$ cat src/rtl/spi_slave_axis.sv
// -----------------------------------------------------------------------------
// spi_slave_axis
//
// Purpose:
//   SPI mode-0 slave that receives DATA_WIDTH-bit frames, MSB first, and
//   presents each completed word on an AXI-Stream master interface.
//   sck, cs_n and mosi are asynchronous to clk. They are brought into the clk
//   domain through SYNC_STAGES-deep synchronizers and are edge-detected there.
//
// Optional feature (macro SPI_SLAVE_MISO_EN):
//   When defined, miso shifts out the last word accepted on m_axis, MSB first.
//   The shift starts from the value captured at frame start. After reset this
//   word is 0.
//   When undefined, miso is tied to 0 and no transmit register is built.
//
// Parameters:
//   DATA_WIDTH   bits per SPI frame (8..32)
//   SYNC_STAGES  synchronizer depth on sck/cs_n/mosi (2..3)
//
// Ports:
//   clk            system clock, rising edge
//   rst            synchronous active-high reset
//   sck            SPI clock from master, idle low
//   cs_n           active-low chip select
//   mosi           serial data in, MSB first
//   miso           serial data out (see macro above)
//   m_axis_tdata   received word
//   m_axis_tvalid  received word valid
//   m_axis_tready  downstream ready
//   busy           high while a frame is in progress (SHIFT or WAIT_CS)
//   overrun        1-cycle pulse: a word completed while the held word was stalled
//   frame_err      1-cycle pulse: cs_n released part-way through a frame
// -----------------------------------------------------------------------------
module spi_slave_axis #(
  parameter int DATA_WIDTH  = 32,
  parameter int SYNC_STAGES = 2
) (
  input  logic                  clk,
  input  logic                  rst,
  input  logic                  sck,
  input  logic                  cs_n,
  input  logic                  mosi,
  output logic                  miso,
  output logic [DATA_WIDTH-1:0] m_axis_tdata,
  output logic                  m_axis_tvalid,
  input  logic                  m_axis_tready,
  output logic                  busy,
  output logic                  overrun,
  output logic                  frame_err
);

  localparam int CNT_W = $clog2(DATA_WIDTH + 1);

  typedef enum logic [1:0] {
    IDLE    = 2'd0,
    SHIFT   = 2'd1,
    WAIT_CS = 2'd2
  } state_t;

  // ---------------------------------------------------------------------------
  // Input synchronizers and edge detection
  // ---------------------------------------------------------------------------
  logic [SYNC_STAGES-1:0] sck_sync_reg;
  logic [SYNC_STAGES-1:0] cs_sync_reg;
  logic [SYNC_STAGES-1:0] mosi_sync_reg;
  logic                   sck_prev_reg;
  logic                   cs_prev_reg;

  always_ff @(posedge clk) begin
    if (rst) begin
      // Preload to the idle bus state so that reset release creates no edges.
      sck_sync_reg  <= '0;
      cs_sync_reg   <= '1;
      mosi_sync_reg <= '0;
      sck_prev_reg  <= 1'b0;
      cs_prev_reg   <= 1'b1;
    end else begin
      sck_sync_reg  <= {sck_sync_reg[SYNC_STAGES-2:0], sck};
      cs_sync_reg   <= {cs_sync_reg[SYNC_STAGES-2:0], cs_n};
      mosi_sync_reg <= {mosi_sync_reg[SYNC_STAGES-2:0], mosi};
      sck_prev_reg  <= sck_sync_reg[SYNC_STAGES-1];
      cs_prev_reg   <= cs_sync_reg[SYNC_STAGES-1];
    end
  end

  logic sck_s;
  logic cs_s;
  logic mosi_s;
  logic sck_rise;
  logic cs_fall;

  assign sck_s    = sck_sync_reg[SYNC_STAGES-1];
  assign cs_s     = cs_sync_reg[SYNC_STAGES-1];
  assign mosi_s   = mosi_sync_reg[SYNC_STAGES-1];
  assign sck_rise = sck_s & ~sck_prev_reg;
  assign cs_fall  = ~cs_s & cs_prev_reg;

  // ---------------------------------------------------------------------------
  // Post-reset settle window
  //
  // The synchronizers restart from cs_n=1. If the pin is already low, the
  // synchronized cs_n falls a few cycles after reset release, but the master
  // is mid-frame. While this window is open, a low cs_n sends the FSM
  // straight to WAIT_CS so that the truncated frame is ignored silently.
  // ---------------------------------------------------------------------------
  logic [2:0] settle_reg;

  always_ff @(posedge clk) begin
    if (rst) begin
      settle_reg <= 3'(SYNC_STAGES + 1);
    end else if (settle_reg != 3'd0) begin
      settle_reg <= settle_reg - 3'd1;
    end
  end

  // ---------------------------------------------------------------------------
  // Receive FSM
  // ---------------------------------------------------------------------------
  state_t                state_reg;
  state_t                state_next;
  logic [CNT_W-1:0]      cnt_reg;
  logic [CNT_W-1:0]      cnt_next;
  logic [DATA_WIDTH-1:0] shift_reg;
  logic [DATA_WIDTH-1:0] shift_next;
  logic                  done_reg;
  logic                  done_next;
  logic                  ferr_reg;
  logic                  ferr_next;

  always_comb begin
    state_next = state_reg;
    cnt_next   = cnt_reg;
    shift_next = shift_reg;
    done_next  = 1'b0;
    ferr_next  = 1'b0;
    case (state_reg)
      IDLE: begin
        if (settle_reg != 3'd0 && !cs_s) begin
          state_next = WAIT_CS;
        end else if (cs_fall) begin
          state_next = SHIFT;
          cnt_next   = '0;
          shift_next = '0;
        end
      end
      SHIFT: begin
        // Releasing chip select takes priority over a coincident sck edge.
        if (cs_s) begin
          state_next = IDLE;
          cnt_next   = '0;
          shift_next = '0;
          if (cnt_reg != '0) begin
            ferr_next = 1'b1;
          end
        end else if (sck_rise) begin
          shift_next = {shift_reg[DATA_WIDTH-2:0], mosi_s};
          cnt_next   = cnt_reg + 1'b1;
          if (cnt_reg == CNT_W'(DATA_WIDTH - 1)) begin
            done_next  = 1'b1;
            state_next = WAIT_CS;
          end
        end
      end
      WAIT_CS: begin
        if (cs_s) begin
          state_next = IDLE;
        end
      end
      default: begin
        state_next = IDLE;
      end
    endcase
  end

  always_ff @(posedge clk) begin
    if (rst) begin
      state_reg <= IDLE;
      cnt_reg   <= '0;
      shift_reg <= '0;
      done_reg  <= 1'b0;
      ferr_reg  <= 1'b0;
    end else begin
      state_reg <= state_next;
      cnt_reg   <= cnt_next;
      shift_reg <= shift_next;
      done_reg  <= done_next;
      ferr_reg  <= ferr_next;
    end
  end

  // ---------------------------------------------------------------------------
  // AXI-Stream output stage
  //
  // done_reg fires one cycle after the last bit is shifted in. shift_reg is
  // then frozen in WAIT_CS, so it is loaded directly. A completion that
  // coincides with a handshake replaces the outgoing word. A completion
  // against a stalled word is dropped and flagged.
  // ---------------------------------------------------------------------------
  logic [DATA_WIDTH-1:0] tdata_reg;
  logic                  tvalid_reg;
  logic                  overrun_reg;

  always_ff @(posedge clk) begin
    if (rst) begin
      tdata_reg   <= '0;
      tvalid_reg  <= 1'b0;
      overrun_reg <= 1'b0;
    end else begin
      overrun_reg <= 1'b0;
      if (done_reg) begin
        if (tvalid_reg && !m_axis_tready) begin
          overrun_reg <= 1'b1;
        end else begin
          tdata_reg  <= shift_reg;
          tvalid_reg <= 1'b1;
        end
      end else if (tvalid_reg && m_axis_tready) begin
        tvalid_reg <= 1'b0;
      end
    end
  end

  assign m_axis_tdata  = tdata_reg;
  assign m_axis_tvalid = tvalid_reg;
  assign overrun       = overrun_reg;
  assign frame_err     = ferr_reg;
  assign busy          = (state_reg != IDLE);

  // ---------------------------------------------------------------------------
  // Transmit path
  // ---------------------------------------------------------------------------
`ifdef SPI_SLAVE_MISO_EN
  logic [DATA_WIDTH-1:0] tx_reg;
  logic [DATA_WIDTH-1:0] acc_reg;
  logic                  sck_fall;
  logic                  tx_start;

  assign sck_fall = ~sck_s & sck_prev_reg;
  assign tx_start = (state_reg == IDLE) && (state_next == SHIFT);

  always_ff @(posedge clk) begin
    if (rst) begin
      tx_reg  <= '0;
      acc_reg <= '0;
    end else begin
      if (tvalid_reg && m_axis_tready) begin
        acc_reg <= tdata_reg;
      end
      // The load at frame start puts the MSB on miso well before the first
      // sck rise. Each later falling edge moves the next bit up.
      if (tx_start) begin
        tx_reg <= acc_reg;
      end else if (state_reg == SHIFT && sck_fall && !cs_s) begin
        tx_reg <= {tx_reg[DATA_WIDTH-2:0], 1'b0};
      end
    end
  end

  assign miso = tx_reg[DATA_WIDTH-1];
`else
  assign miso = 1'b0;
`endif

endmodule

$ cat config.mk
export PLATFORM = asap7
export DESIGN_NAME = spi_slave_axis
export DESIGN_NICKNAME = d
export VERILOG_FILES = /design/src/rtl/spi_slave_axis.sv
export SDC_FILE = /design/constraint.sdc
export NUM_CORES = 1
export LEC_CHECK = 0
export ABC_AREA = 0
export BUFFER_PORTS_ARGS = -buffer_cell BUFx3_ASAP7_75t_R
export CORE_ASPECT_RATIO = 0.6
export CORE_MARGIN = 1
export CORE_UTILIZATION = 59
export CORNER = BC
export CTS_CLUSTER_DIAMETER = 10
export DETAILED_ROUTE_END_ITERATION = 7
export PLACE_DENSITY = 0.82
export SYNTH_ARGS = -nofsm -noshare
export SYNTH_HDL_FRONTEND = slang
export SYNTH_SLANG_ARGS = --single-unit
export TNS_END_PERCENT = 100
$ cat constraint.sdc
# times in ps, capacitances in fF
create_clock -name clk -period 250 [get_ports clk]
set_input_delay 25 -clock clk [delete_from_list [all_inputs] [get_ports clk]]
set_output_delay 25 -clock clk [all_outputs]
set_load 2 [all_outputs]
[Word-level counts from Yosys, hierarchy flattened]
Index checks and enable logic that the tools add are counted.
Widths: inputs -> output; s select.
Storage, ports and cells
  bits in read-only memories: 0
  memory bits (writable): 0
  bits in latches: 0
  memories kept: 0
  word-level logic and storage cells: 75
  output and inout bits: 37
  input port bits: 6
  register bits after elaboration: 87
Operators by class
  reductions and logical operators: 18
  multipliers: 0
  equal/unequal tests: 10
  add/sub/neg operators: 2
  multiplexer cells: 23
  shift operators: 0
  divide/modulo/power cells: 0
  bitwise operators: 8
  $lt $le $gt $ge: 0
Operators with widths (count)
  $mux 32: 4
  $pmux 32 s2: 1
  $mux 6: 4
  $mux 2: 6
  $pmux 6 s2: 1
  $ne 3x3->1 const B: 3
  $ne 2x2->1 const B: 4
  $reduce_and 4->1: 2
  $add 6x1->6 const B: 1
  $eq 6x5->1 const B: 1
  $mux 1: 6
  $not 1->1: 6
  $pmux 2 s3: 1
  $reduce_bool 2->1: 3
  $reduce_bool 6->1: 1
  $reduce_and 2->1: 2
  $reduce_or 4->1: 1
  $logic_and 1x1->1: 3
  $reduce_bool 3->1: 1
  $reduce_or 3->1: 1
  $sub 3x1->3 const B: 1
  $and 1x1->1: 2
  $eq 2x1->1 const B: 1
  $eq 2x2->1 const B: 1
  3 further kinds: 4

[Logic depth before layout (Yosys ltp)]
Gate-level depths: netlist of run 1.
  depth in word-level cells: 5
  mapped depth: 8
  mapped depth without buffers: 5

[Worst setup path before layout of run 1]
OpenSTA, ideal clock, no wires.
  path kind: register to register
  start: register cs_sync_reg[1]
  end: register shift_reg[13]
  setup time: 14.9 ps
  period minus slack after synthesis: 193.6 ps
  data required time: 235.1 ps
  setup slack: 56.4 ps
  cell stages (with the launch flop): 8
  path buffers: 2
  arrival time: 178.7 ps
  path through: DFFHQNx1 -> INVx2 -> OR3x1 -> OR3x1 -> BUFx6f -> BUFx12f -> OAI22x1 -> AND2x4
On the way
  longest elaborated chain between the ends: 4
  elaborated cells between the ends (all ways): 10
  classes of those cells: eq/ne (3); mux (2); bitwise (2); reduce/logical (3)
RTL lines
  start, declared: RTL line 64  | logic [SYNC_STAGES-1:0] cs_sync_reg;
  start signal, assigned: RTL line 79  | cs_sync_reg <= {cs_sync_reg[SYNC_STAGES-2:0], cs_n};
  $not 1->1 (no source line) / $logic_not 1->1 (equally long branches)
  $and 1x1->1 / $logic_and 1x1->1 (equally long branches): RTL line 96, 138
  $ne 2x2->1 (no source line)
  $reduce_and 4->1 (no source line)
  end signal, assigned: RTL line 185  | shift_reg <= shift_next;
  end, declared: RTL line 123  | logic [DATA_WIDTH-1:0] shift_reg;
Parallel ways exist; a longest one is shown, timed or not.
A chain may end at the register's enable or synchronous reset.

[Worst setup path after layout of run 1]
Ends and elaborated chain as after synthesis.

==> impl_metrics.py, run 1 <==
metrics = {
    "power_and_ir_drop": {
        "power.net_switching_mw": 0.296,
        "total_internal_power_mw": 0.739,
        "static_leak_nw": 38.8,
        "power_switching_share_pct": 28.6,
        "p_seq_share_pct": 54.0,
        "pwr-share-comb_pct": 15.4,
        "powerDensity_mw_per_mm2": 18000,
        "ir_drop_mv": 4.84,
        "share_clk_of_total_power_pct": 30.6,
    },
    "synthesis": {
        "synth_adder_area_share_pct": 0,
        "netlist_instances": 364,
        "synth_xor_area_share_pct": 0,
        "synth_area_per_cell_um2": 0.144,
        "yosysWarnings": 1,
        "dominantRegCellSynth": "DFFHQNx1",
        "postSynthRegisterBits": 87,
        "synthesis.area_um2": 52.6,
        "share_of_synthesized_registers_carrying_an_async_set_or_reset_pct": 0,
        "synth_compound_area_share_pct": 20.7,
        "syn-num-nets": 370,
        "synth_comb_area_leader": "simple AND/OR/NAND/NOR gates",
        "synth_seq_area_share_pct": 48.3,
        "synth-simple-area-share_pct": 21.0,
        "netlist-cell-type-count": 30,
    },
    "routing": {
        "vias": 3109,
        "wl_per_cell_um": 1.59,
        "post_drt_antenna_nets": 0,
        "first_pass_iteration_count_of_the_detailed_router": 4,
        "drc": 0,
        "wl_um": 732,
        "dr.first_iter.drc_count": 78,
        "drt-vias-per-instance": 6.76,
    },
    "worst_setup_path": {
        "crit_path_frequent_cell": "OR3x1",
        "critPathSlowestCell": "DFFHQNx1",
        "critPathLaunchType": "register",
        "worst_path_dominant_cell_family": "simple AND/OR/NAND/NOR gates",
        "crit_fanout": 34,
        "cpPeakStageDelay_ps": 56,
        "required_ps": 289,
        "critPathKind": "reg -> reg",
        "worstPathArrival_ps": 253,
        "critical_path.cell_chain": "INVx2, OR3x1, OR3x1, BUFx6f, OAI22x1, AND2x4",
        "path_buf_inv": 2,
        "critical_path.endpoint_type": "register",
    },
    "final_layout": {
        "antennaDiodeCount": 0,
        "share_of_post_route_cells_with_drive_strength_above_1_pct": 38.2,
        "synthToLayoutAreaGrowth_pct": 9.65,
        "layout.nets": 410,
        "final_cells": 460,
        "fillerInstances": 446,
    },
    "timing": {
        "timing.fmax_mhz": 4680,
        "timing.hold.ws_ps": 2.85,
        "final.setup.tns_ps": 0,
        "timing.clock.skew_ps": 2.75,
        "grt_setup_unrepaired": "false",
        "final-setup-viol-count": 0,
        "hold_viol": 0,
        "slew_viol_final": 0,
        "fin_crit_ps": 213,
        "setup_slack_ps": 36.5,
        "relSlewSlack_pct": 70.1,
        "max_slew.worst_pin.slew_ps": 95.6,
        "min_period_over_period_pct": 85.4,
    },
    "die": {
        "ios": 43,
        "die_width_um": 14.2,
        "die_height_um": 9.31,
        "initial_utilization_pct": 61.6,
        "placeableCoreArea_um2": 85.3,
        "area_of_the_die_um2": 132,
        "fp-row-count": 26,
    },
    "placed_design": {
        "routabilityCongestion": 0.559,
        "placed_cells": 437,
        "place_worst_setup_slack_ps": 40.3,
        "post-dp-hpwl_um": 488,
        "port_buffers": 41,
    },
    "grt": {
        "grt_util_all_layers_pct": 7.05,
        "grt_max_degree": 43,
        "grt_first_pass_wirelength_mm": 1.21,
        "global_route.overflow_total": 0,
        "first_global_vias": 2824,
    },
    "outcome": {
        "run_status": "completed",
    },
    "cts": {
        "postCtsHoldBufs": 7,
        "h-tree-depth": 3,
        "post_cts_resized": 0,
        "post_cts.repair.setup_buffers": 0,
        "clock_tree_from_tritoncts": "done",
        "cts_made_buffers": 9,
        "clockBufferDepth": 2,
        "cts_sinks": 87,
        "clock-root-buffer": "BUFx4",
        "clkLatencyLatePin_ps": 47,
        "clkSlewWorstSetupHoldPaths_ps": 18,
    },
    "worst_hold_path": {
        "holdCritPathClass": "in -> reg",
    },
    "run": {
        "maxCapViolations": 0,
    },
}
==> logic make-up (layout without fill, tap and decap cells) <==
family / Yosys count / in the layout
compound gates: 86 / 86
other cells: 1 / 1
flops: 87 / 87
buf+inv: 75 / 119
simple gates: 115 / 115
==> layout make-up <==
type                    count  area [um^2]  area share (%)
flip-flops and latches     87         25.4            44.0
clock inverters             2        0.146           0.253
well taps                  52         1.52            2.63
clock buffers              13         1.50            2.60
tie cells                   1       0.0437          0.0759
inverters                  49         2.19            3.79
repair buffers             55         4.87            8.45
multi-input cells         201         22.0            38.2
==> cells in the final DEF, fill, tap and decap left out, types with 2 or more instances in the layout <==
cell / netlist / routed
OAI21x1: 3 / 3
AO21x1: 6 / 6
BUFx3: 1 / 44
NOR2x1: 10 / 9
INVx3: 0 / 2
BUFx2: 16 / 8
AND4x1: 6 / 6
AND2x2: 26 / 26
INVx2: 2 / 3
INVx1: 47 / 46
OA21x2: 5 / 5
OAI22x1: 32 / 32
AND2x4: 10 / 10
DFFHQNx1: 87 / 87
AND5x1: 2 / 2
OR5x1: 2 / 2
BUFx4: 0 / 9
AND3x1: 5 / 5
BUFx4f: 0 / 3
NAND2x1: 39 / 39
BUFx6f: 5 / 3
OA211x2: 34 / 34
OR3x1: 6 / 6
AOI21x1: 4 / 4
OR2x2: 5 / 5
==> per-layer routing <==
layer  up-vias  share of wire, %  GRT usage [%]  wire length (um)
M3         143                44           12.3               323
M2        1648                44           16.7               320
M4          28               8.9           3.36                65
M5           0               3.1           2.49                23
M7           -                 0              0                 0
M6           0                 0              0                 0
M1        1290                 -              -                 -
==> tightest hold or removal path: stages <==
cell and delay (ps):
BUFx2 10, BUFx3 11, OR4x1 11, INVx1 5
==> cell usage after synthesis, types with 6 or more instances <==
cell	count	area share, %
AND2x2	26	4.3
AND2x4	10	2.8
AND4x1	6	1.2
AO21x1	6	1.0
BUFx2	16	2.2
DFFHQNx1	87	48
INVx1	47	3.9
NAND2x1	39	6.5
NOR2x1	10	1.7
OA211x2	34	7.5
OAI22x1	32	8.9
OR3x1	6	1.0
==> final timing paths <==
check / slack [ps] / startpoint / depth (start not counted) / to
max: 37 / cs_sync_reg[1] / 6 / shift_reg[13]
min: 3 / m_axis_tready / 4 / overrun
max reg2reg: 37 / cs_sync_reg[1] / 6 / shift_reg[13]
min reg2reg: 31 / cs_sync_reg[0] / 1 / cs_sync_reg[1]
==> stage by stage <==
stage | utilization, % | cell area [um^2] | power, mW
final | 67.6 | 57.6 | 1.04
after detailed placement | 65.0 | 55.4 | 0.736
after global placement | 65.0 | 55.4 | 0.735
after CTS | 67.5 | 57.6 | 1.04
after floorplan | - | 52.6 | 0.760
after global routing | 67.6 | 57.6 | 1.06
==> power by group through the flow <==
stage	Combinational (mW)	Clock (mW)	Sequential [mW]
after CTS	0.159	0.321	0.559
after floorplan	0.198	0	0.562
after detailed placement	0.157	0	0.579
final	0.159	0.317	0.560
after global placement	0.156	0	0.579
after global routing	0.166	0.335	0.560
(Power assumes the default switching activity.)
==> run 2: changes to the inputs <==
==> constraint.sdc (replaced) <==
# times in ps, capacitances in fF
create_clock -name clk -period 250 [get_ports clk]
set_input_delay 50 -clock clk [delete_from_list [all_inputs] [get_ports clk]]
set_output_delay 50 -clock clk [all_outputs]
set_load 2 [all_outputs]
==> impl_metrics.py, run 2 (synthesized netlist as in run 1, its figures left out) <==
metrics = {
    "timing": {
        "hold_viol": 0,
        "max_slew.worst_pin.slew_ps": 73.3,
        "min_period_over_period_pct": 87.7,
        "final-setup-viol-count": 0,
        "relSlewSlack_pct": 77.1,
        "grt_setup_unrepaired": "false",
        "timing.hold.ws_ps": 10.5,
        "timing.fmax_mhz": 4560,
        "timing.clock.skew_ps": 3.22,
        "fin_crit_ps": 219,
        "final.setup.tns_ps": 0,
        "slew_viol_final": 0,
    },
    "worst_hold_path": {
        "worstHoldEndpoint": "mosi_sync_reg[0]",
        "holdCritPathClass": "in -> reg",
        "worst_hold_startpoint": "mosi",
        "worstHoldPathCells": 2,
    },
    "die": {
        "fp-row-count": 26,
        "ios": 43,
        "placeableCoreArea_um2": 85.3,
        "die_height_um": 9.31,
        "area_of_the_die_um2": 132,
        "initial_utilization_pct": 61.6,
        "die_width_um": 14.2,
    },
    "worst_setup_path": {
        "critical_path.reg2reg.startpoint": "cs_sync_reg[1]",
        "critical_path.endpoint_type": "register",
        "r2r_end": "cnt_reg[4]",
        "setup.reg_to_reg.worst_slack_ps": 31,
        "r2r.worst_path.cells": 6,
        "required_ps": 287,
        "worstPathArrival_ps": 257,
        "critPathKind": "reg -> reg",
        "crit_fanout": 34,
        "critPathLaunchType": "register",
    },
    "final_layout": {
        "layout.cells.most_common_list": "DFFHQNx1, INVx1, BUFx3",
        "layout_commonest_cell": "DFFHQNx1",
        "final_cells": 455,
        "synthToLayoutAreaGrowth_pct": 10.2,
        "antennaDiodeCount": 0,
        "layout.nets": 404,
        "share_of_post_route_cells_with_drive_strength_above_1_pct": 37.5,
    },
    "routing": {
        "dr.first_iter.drc_count": 75,
        "post_drt_antenna_nets": 0,
        "m3_wirelength_um": 341,
        "wl_per_cell_um": 1.69,
        "first_pass_iteration_count_of_the_detailed_router": 4,
        "wl_um": 768,
        "drc": 0,
        "vias": 3121,
        "drt-vias-per-instance": 6.86,
        "route.m4.wl_um": 73,
        "route.layer.m2.wl_um": 324,
    },
    "power_and_ir_drop": {
        "power.net_switching_mw": 0.309,
        "ir_drop_mv": 4.32,
        "power_switching_share_pct": 27.6,
        "static_leak_nw": 39.4,
        "p_seq_share_pct": 50.0,
        "powerDensity_mw_per_mm2": 19300,
        "total_internal_power_mw": 0.809,
        "share_clk_of_total_power_pct": 35.8,
        "pwr-share-comb_pct": 14.2,
    },
    "placed_design": {
        "port_buffers": 41,
        "post-dp-hpwl_um": 526,
        "placed_cells": 439,
        "routabilityCongestion": 0.547,
    },
    "outcome": {
        "run_status": "completed",
    },
    "grt": {
        "global_route.peak_usage_layer": "M2",
        "first_global_vias": 2835,
        "globalRoutem2Util_pct": 18.1,
        "grt_first_pass_wirelength_mm": 1.30,
        "gr-usage-m4_pct": 3.54,
        "global_route.overflow_total": 0,
        "grt.m3_usage_pct": 13.2,
        "grt_util_all_layers_pct": 7.66,
        "grt_max_degree": 39,
    },
    "cts": {
        "post_cts_resized": 0,
        "post_cts.repair.setup_buffers": 0,
        "cts_made_buffers": 9,
        "clock-root-buffer": "BUFx4",
        "postCtsHoldBufs": 0,
        "clock_tree_from_tritoncts": "done",
        "clockBufferDepth": 2,
        "h-tree-depth": 3,
        "clkSlewWorstSetupHoldPaths_ps": 19,
        "cts_sinks": 87,
        "clkLatencyLatePin_ps": 49,
    },
    "run": {
        "maxCapViolations": 0,
    },
}
[run 2: cell count changes in the layout (fill, tap and decap cells not counted)]
cell	delta
BUFx6f	+2
BUFx2	-8
BUFx24	+1
INVx3	-1
INVx5	+1
BUFx4f	-1
BUFx12	+1
[run 2: layer usage]
layer  part of all wire [%]  vias up
M7                        0        -
M6                        0        0
M5                      3.8        0
M4                      9.5       36
M3                       44      140
M2                       42     1666
M1                        -     1279
[run 2: metrics by stage]
stage | area [um^2] | setup slack, ps | power (mW) | utilization [%]
2_1_floorplan | 52.6 | 56.4 | 0.760 | -
3_3_place_gp | 55.7 | 44.7 | 0.735 | 65.3
3_5_place_dp | 55.7 | 40.4 | 0.738 | 65.3
4_1_cts | 57.9 | 38.6 | 1.12 | 67.9
5_1_grt | 57.9 | 33.5 | 1.14 | 67.9
6_report | 57.9 | 30.8 | 1.12 | 67.9
[run 2: layout make-up]
cell class	count	area, um^2
tie	1	0.0437
clock buffer	14	2.06
inverter	49	2.19
sequential	87	25.4
tap	52	1.52
multi-input combinational	201	22.0
clock inverter	2	0.175
timing repair buffer	49	4.58
fill	440	27.4
[run 2: critical path, cell delays in order, from the launching register on]
cell	delay, ps
DFFHQNx1	57
INVx2	18
OR3x1	29
OR3x1	25
BUFx6f	27
OR3x1	32
AOI21x1	8
[run 2: how the worst max path moves through the flow]
| stage | slack (ps) | start | cells past startpoint | end |
|---|---|---|---|---|
| floorplan | 56 | cs_sync_reg[1] | 7 | shift_reg[13] |
| global placement | 45 | cs_sync_reg[1] | 6 | cnt_reg[4] |
| detailed placement | 40 | cs_sync_reg[1] | 6 | shift_reg[16] |
| CTS | 39 | cs_sync_reg[1] | 6 | cnt_reg[4] |
| global route | 33 | cs_sync_reg[1] | 6 | cnt_reg[4] |
| finish | 31 | cs_sync_reg[1] | 6 | cnt_reg[4] |
[run 2: power groups by stage]
stage               Combinational, mW  Sequential, mW  Clock, mW
floorplan                       0.198           0.562          0
global placement                0.157           0.579          0
detailed placement              0.159           0.579          0
CTS                             0.159           0.559      0.402
global route                    0.166           0.560      0.417
finish                          0.159           0.559      0.400
==> run 3: changes to the inputs <==
- CORE_UTILIZATION: 59 -> 40
- PLACE_DENSITY: 0.82 -> unset
==> impl_metrics.py, run 3 (synthesized netlist as in run 1, its figures left out) <==
metrics = {
    "cts": {
        "post_cts_resized": 0,
        "post_cts.repair.setup_buffers": 0,
        "h-tree-depth": 3,
        "cts_sinks": 87,
        "clkSlewWorstSetupHoldPaths_ps": 20,
        "clock-root-buffer": "BUFx4",
        "clkLatencyLatePin_ps": 48,
        "cts_made_buffers": 9,
        "postCtsHoldBufs": 0,
        "clockBufferDepth": 2,
        "clock_tree_from_tritoncts": "done",
    },
    "power_and_ir_drop": {
        "pwr-share-comb_pct": 15.2,
        "share_clk_of_total_power_pct": 34.5,
        "p_seq_share_pct": 50.3,
        "fin_total_pwr_mw": 1.10,
        "power_switching_share_pct": 29.3,
        "static_leak_nw": 39.0,
        "total_internal_power_mw": 0.777,
        "powerDensity_mw_per_mm2": 18900,
        "ir_drop_mv": 4.58,
        "power.net_switching_mw": 0.322,
    },
    "placed_design": {
        "post-dp-hpwl_um": 489,
        "port_buffers": 41,
        "routabilityCongestion": 0.564,
        "placed_cell_area_um2": 55.9,
    },
    "routing": {
        "post_drt_antenna_nets": 0,
        "drt-vias-per-instance": 6.42,
        "wl_um": 760,
        "route.m4.wl_um": 48,
        "first_pass_iteration_count_of_the_detailed_router": 4,
        "route.layer.m2.wl_um": 355,
        "vias": 2992,
        "m3_wirelength_um": 334,
        "drc": 0,
        "dr.first_iter.drc_count": 89,
        "wl_per_cell_um": 1.63,
    },
    "grt": {
        "grt_first_pass_wirelength_mm": 1.28,
        "grt_max_degree": 42,
        "grt_util_all_layers_pct": 5.30,
        "global_route.overflow_total": 0,
        "first_global_vias": 2841,
    },
    "final_layout": {
        "finalInstanceArea_um2": 58.1,
        "share_of_post_route_cells_with_drive_strength_above_1_pct": 37.3,
        "fillerInstances": 618,
        "synthToLayoutAreaGrowth_pct": 10.5,
        "layout.cells.most_common_list": "DFFHQNx1, INVx1, BUFx3",
        "layout_commonest_cell": "DFFHQNx1",
        "antennaDiodeCount": 0,
        "layout.nets": 403,
    },
    "worst_setup_path": {
        "critPathLaunchType": "register",
        "critPathKind": "reg -> reg",
        "cpPeakStageDelay_ps": 56,
        "required_ps": 291,
        "critical_path.cell_chain": "INVx2, OR3x1, OR3x1, BUFx6f, OAI22x1, AND2x4",
        "worst_path_dominant_cell_family": "simple AND/OR/NAND/NOR gates",
        "crit_fanout": 34,
        "worstPathArrival_ps": 256,
        "path_buf_inv": 2,
        "crit_path_frequent_cell": "OR3x1",
        "critical_path.endpoint_type": "register",
        "critPathSlowestCell": "DFFHQNx1",
    },
    "die": {
        "die_height_um": 10.9,
        "initial_utilization_pct": 41.3,
        "placeableCoreArea_um2": 127,
        "fp-row-count": 32,
        "die_width_um": 16.8,
        "ios": 43,
        "area_of_the_die_um2": 183,
    },
    "timing": {
        "relSlewSlack_pct": 75.9,
        "grt_setup_unrepaired": "false",
        "fin_crit_ps": 214,
        "timing.clock.skew_ps": 3.12,
        "max_slew.worst_pin.slew_ps": 77.0,
        "hold_viol": 0,
        "timing.fmax_mhz": 4660,
        "slew_viol_final": 0,
        "final-setup-viol-count": 0,
        "min_period_over_period_pct": 85.8,
        "final.setup.tns_ps": 0,
    },
    "outcome": {
        "run_status": "completed",
    },
    "worst_hold_path": {
        "holdCritPathClass": "in -> reg",
    },
    "run": {
        "maxCapViolations": 0,
    },
}
==> run 3: cell count changes in the layout (fill, tap and decap cells not counted), sizes merged <==
cell | before | now
BUF | 63 | 60
CKINVDC | 0 | 1
INV | 51 | 52
==> run 3: path summary, 6_finish.rpt <==
kind,from,end,slack [ps],cells past startpoint
worst max-delay path,cs_sync_reg[1],shift_reg[20],36,6
worst min-delay path,mosi,mosi_sync_reg[0],10,2
worst max register to register,cs_sync_reg[1],shift_reg[20],36,6
worst min register to register,cs_sync_reg[0],cs_sync_reg[1],29,1
==> run 3: power by group through the flow <==
| stage | logic, mW | registers, mW | clock network (mW) |
|---|---|---|---|
| 2_1_floorplan | 0.198 | 0.562 | 0 |
| 3_3_place_gp | 0.168 | 0.573 | 0 |
| 3_5_place_dp | 0.169 | 0.573 | 0 |
| 4_1_cts | 0.169 | 0.552 | 0.384 |
| 5_1_grt | 0.176 | 0.553 | 0.397 |
| 6_report | 0.167 | 0.552 | 0.379 |
==> run 3: layer usage <==
| layer | share of wire, % | GRT usage [%] |
|---|---|---|
| M2 | 47 | 12.5 |
| M3 | 44 | 9.38 |
| M4 | 6.3 | 2.49 |
| M5 | 2.6 | 1.72 |
| M6 | 0 | 0 |
| M7 | 0 | 0 |
==> run 3: through the flow <==
stage	hold slack [ps]	utilization (%)	std cells	setup WS, ps
floorplan	30.4	-	364	56.4
global placement	31.1	43.9	450	43.4
detailed placement	31.0	43.9	450	40.4
CTS	8.63	45.6	466	39.4
global route	7.09	45.6	466	32.5
finish	10.3	45.6	466	35.5
==> run 3: area by class of cell <==
| type | instances | area [um^2] | share of cell area, % |
|---|---|---|---|
| flip-flops and latches | 87 | 25.4 | 43.7 |
| multi-input cells | 201 | 22.0 | 37.9 |
| repair buffers | 48 | 4.37 | 7.53 |
| inverters | 49 | 2.19 | 3.76 |
| well taps | 64 | 1.87 | 3.21 |
| clock buffers | 12 | 1.66 | 2.86 |
| clock inverters | 4 | 0.598 | 1.03 |
| tie cells | 1 | 0.0437 | 0.0753 |
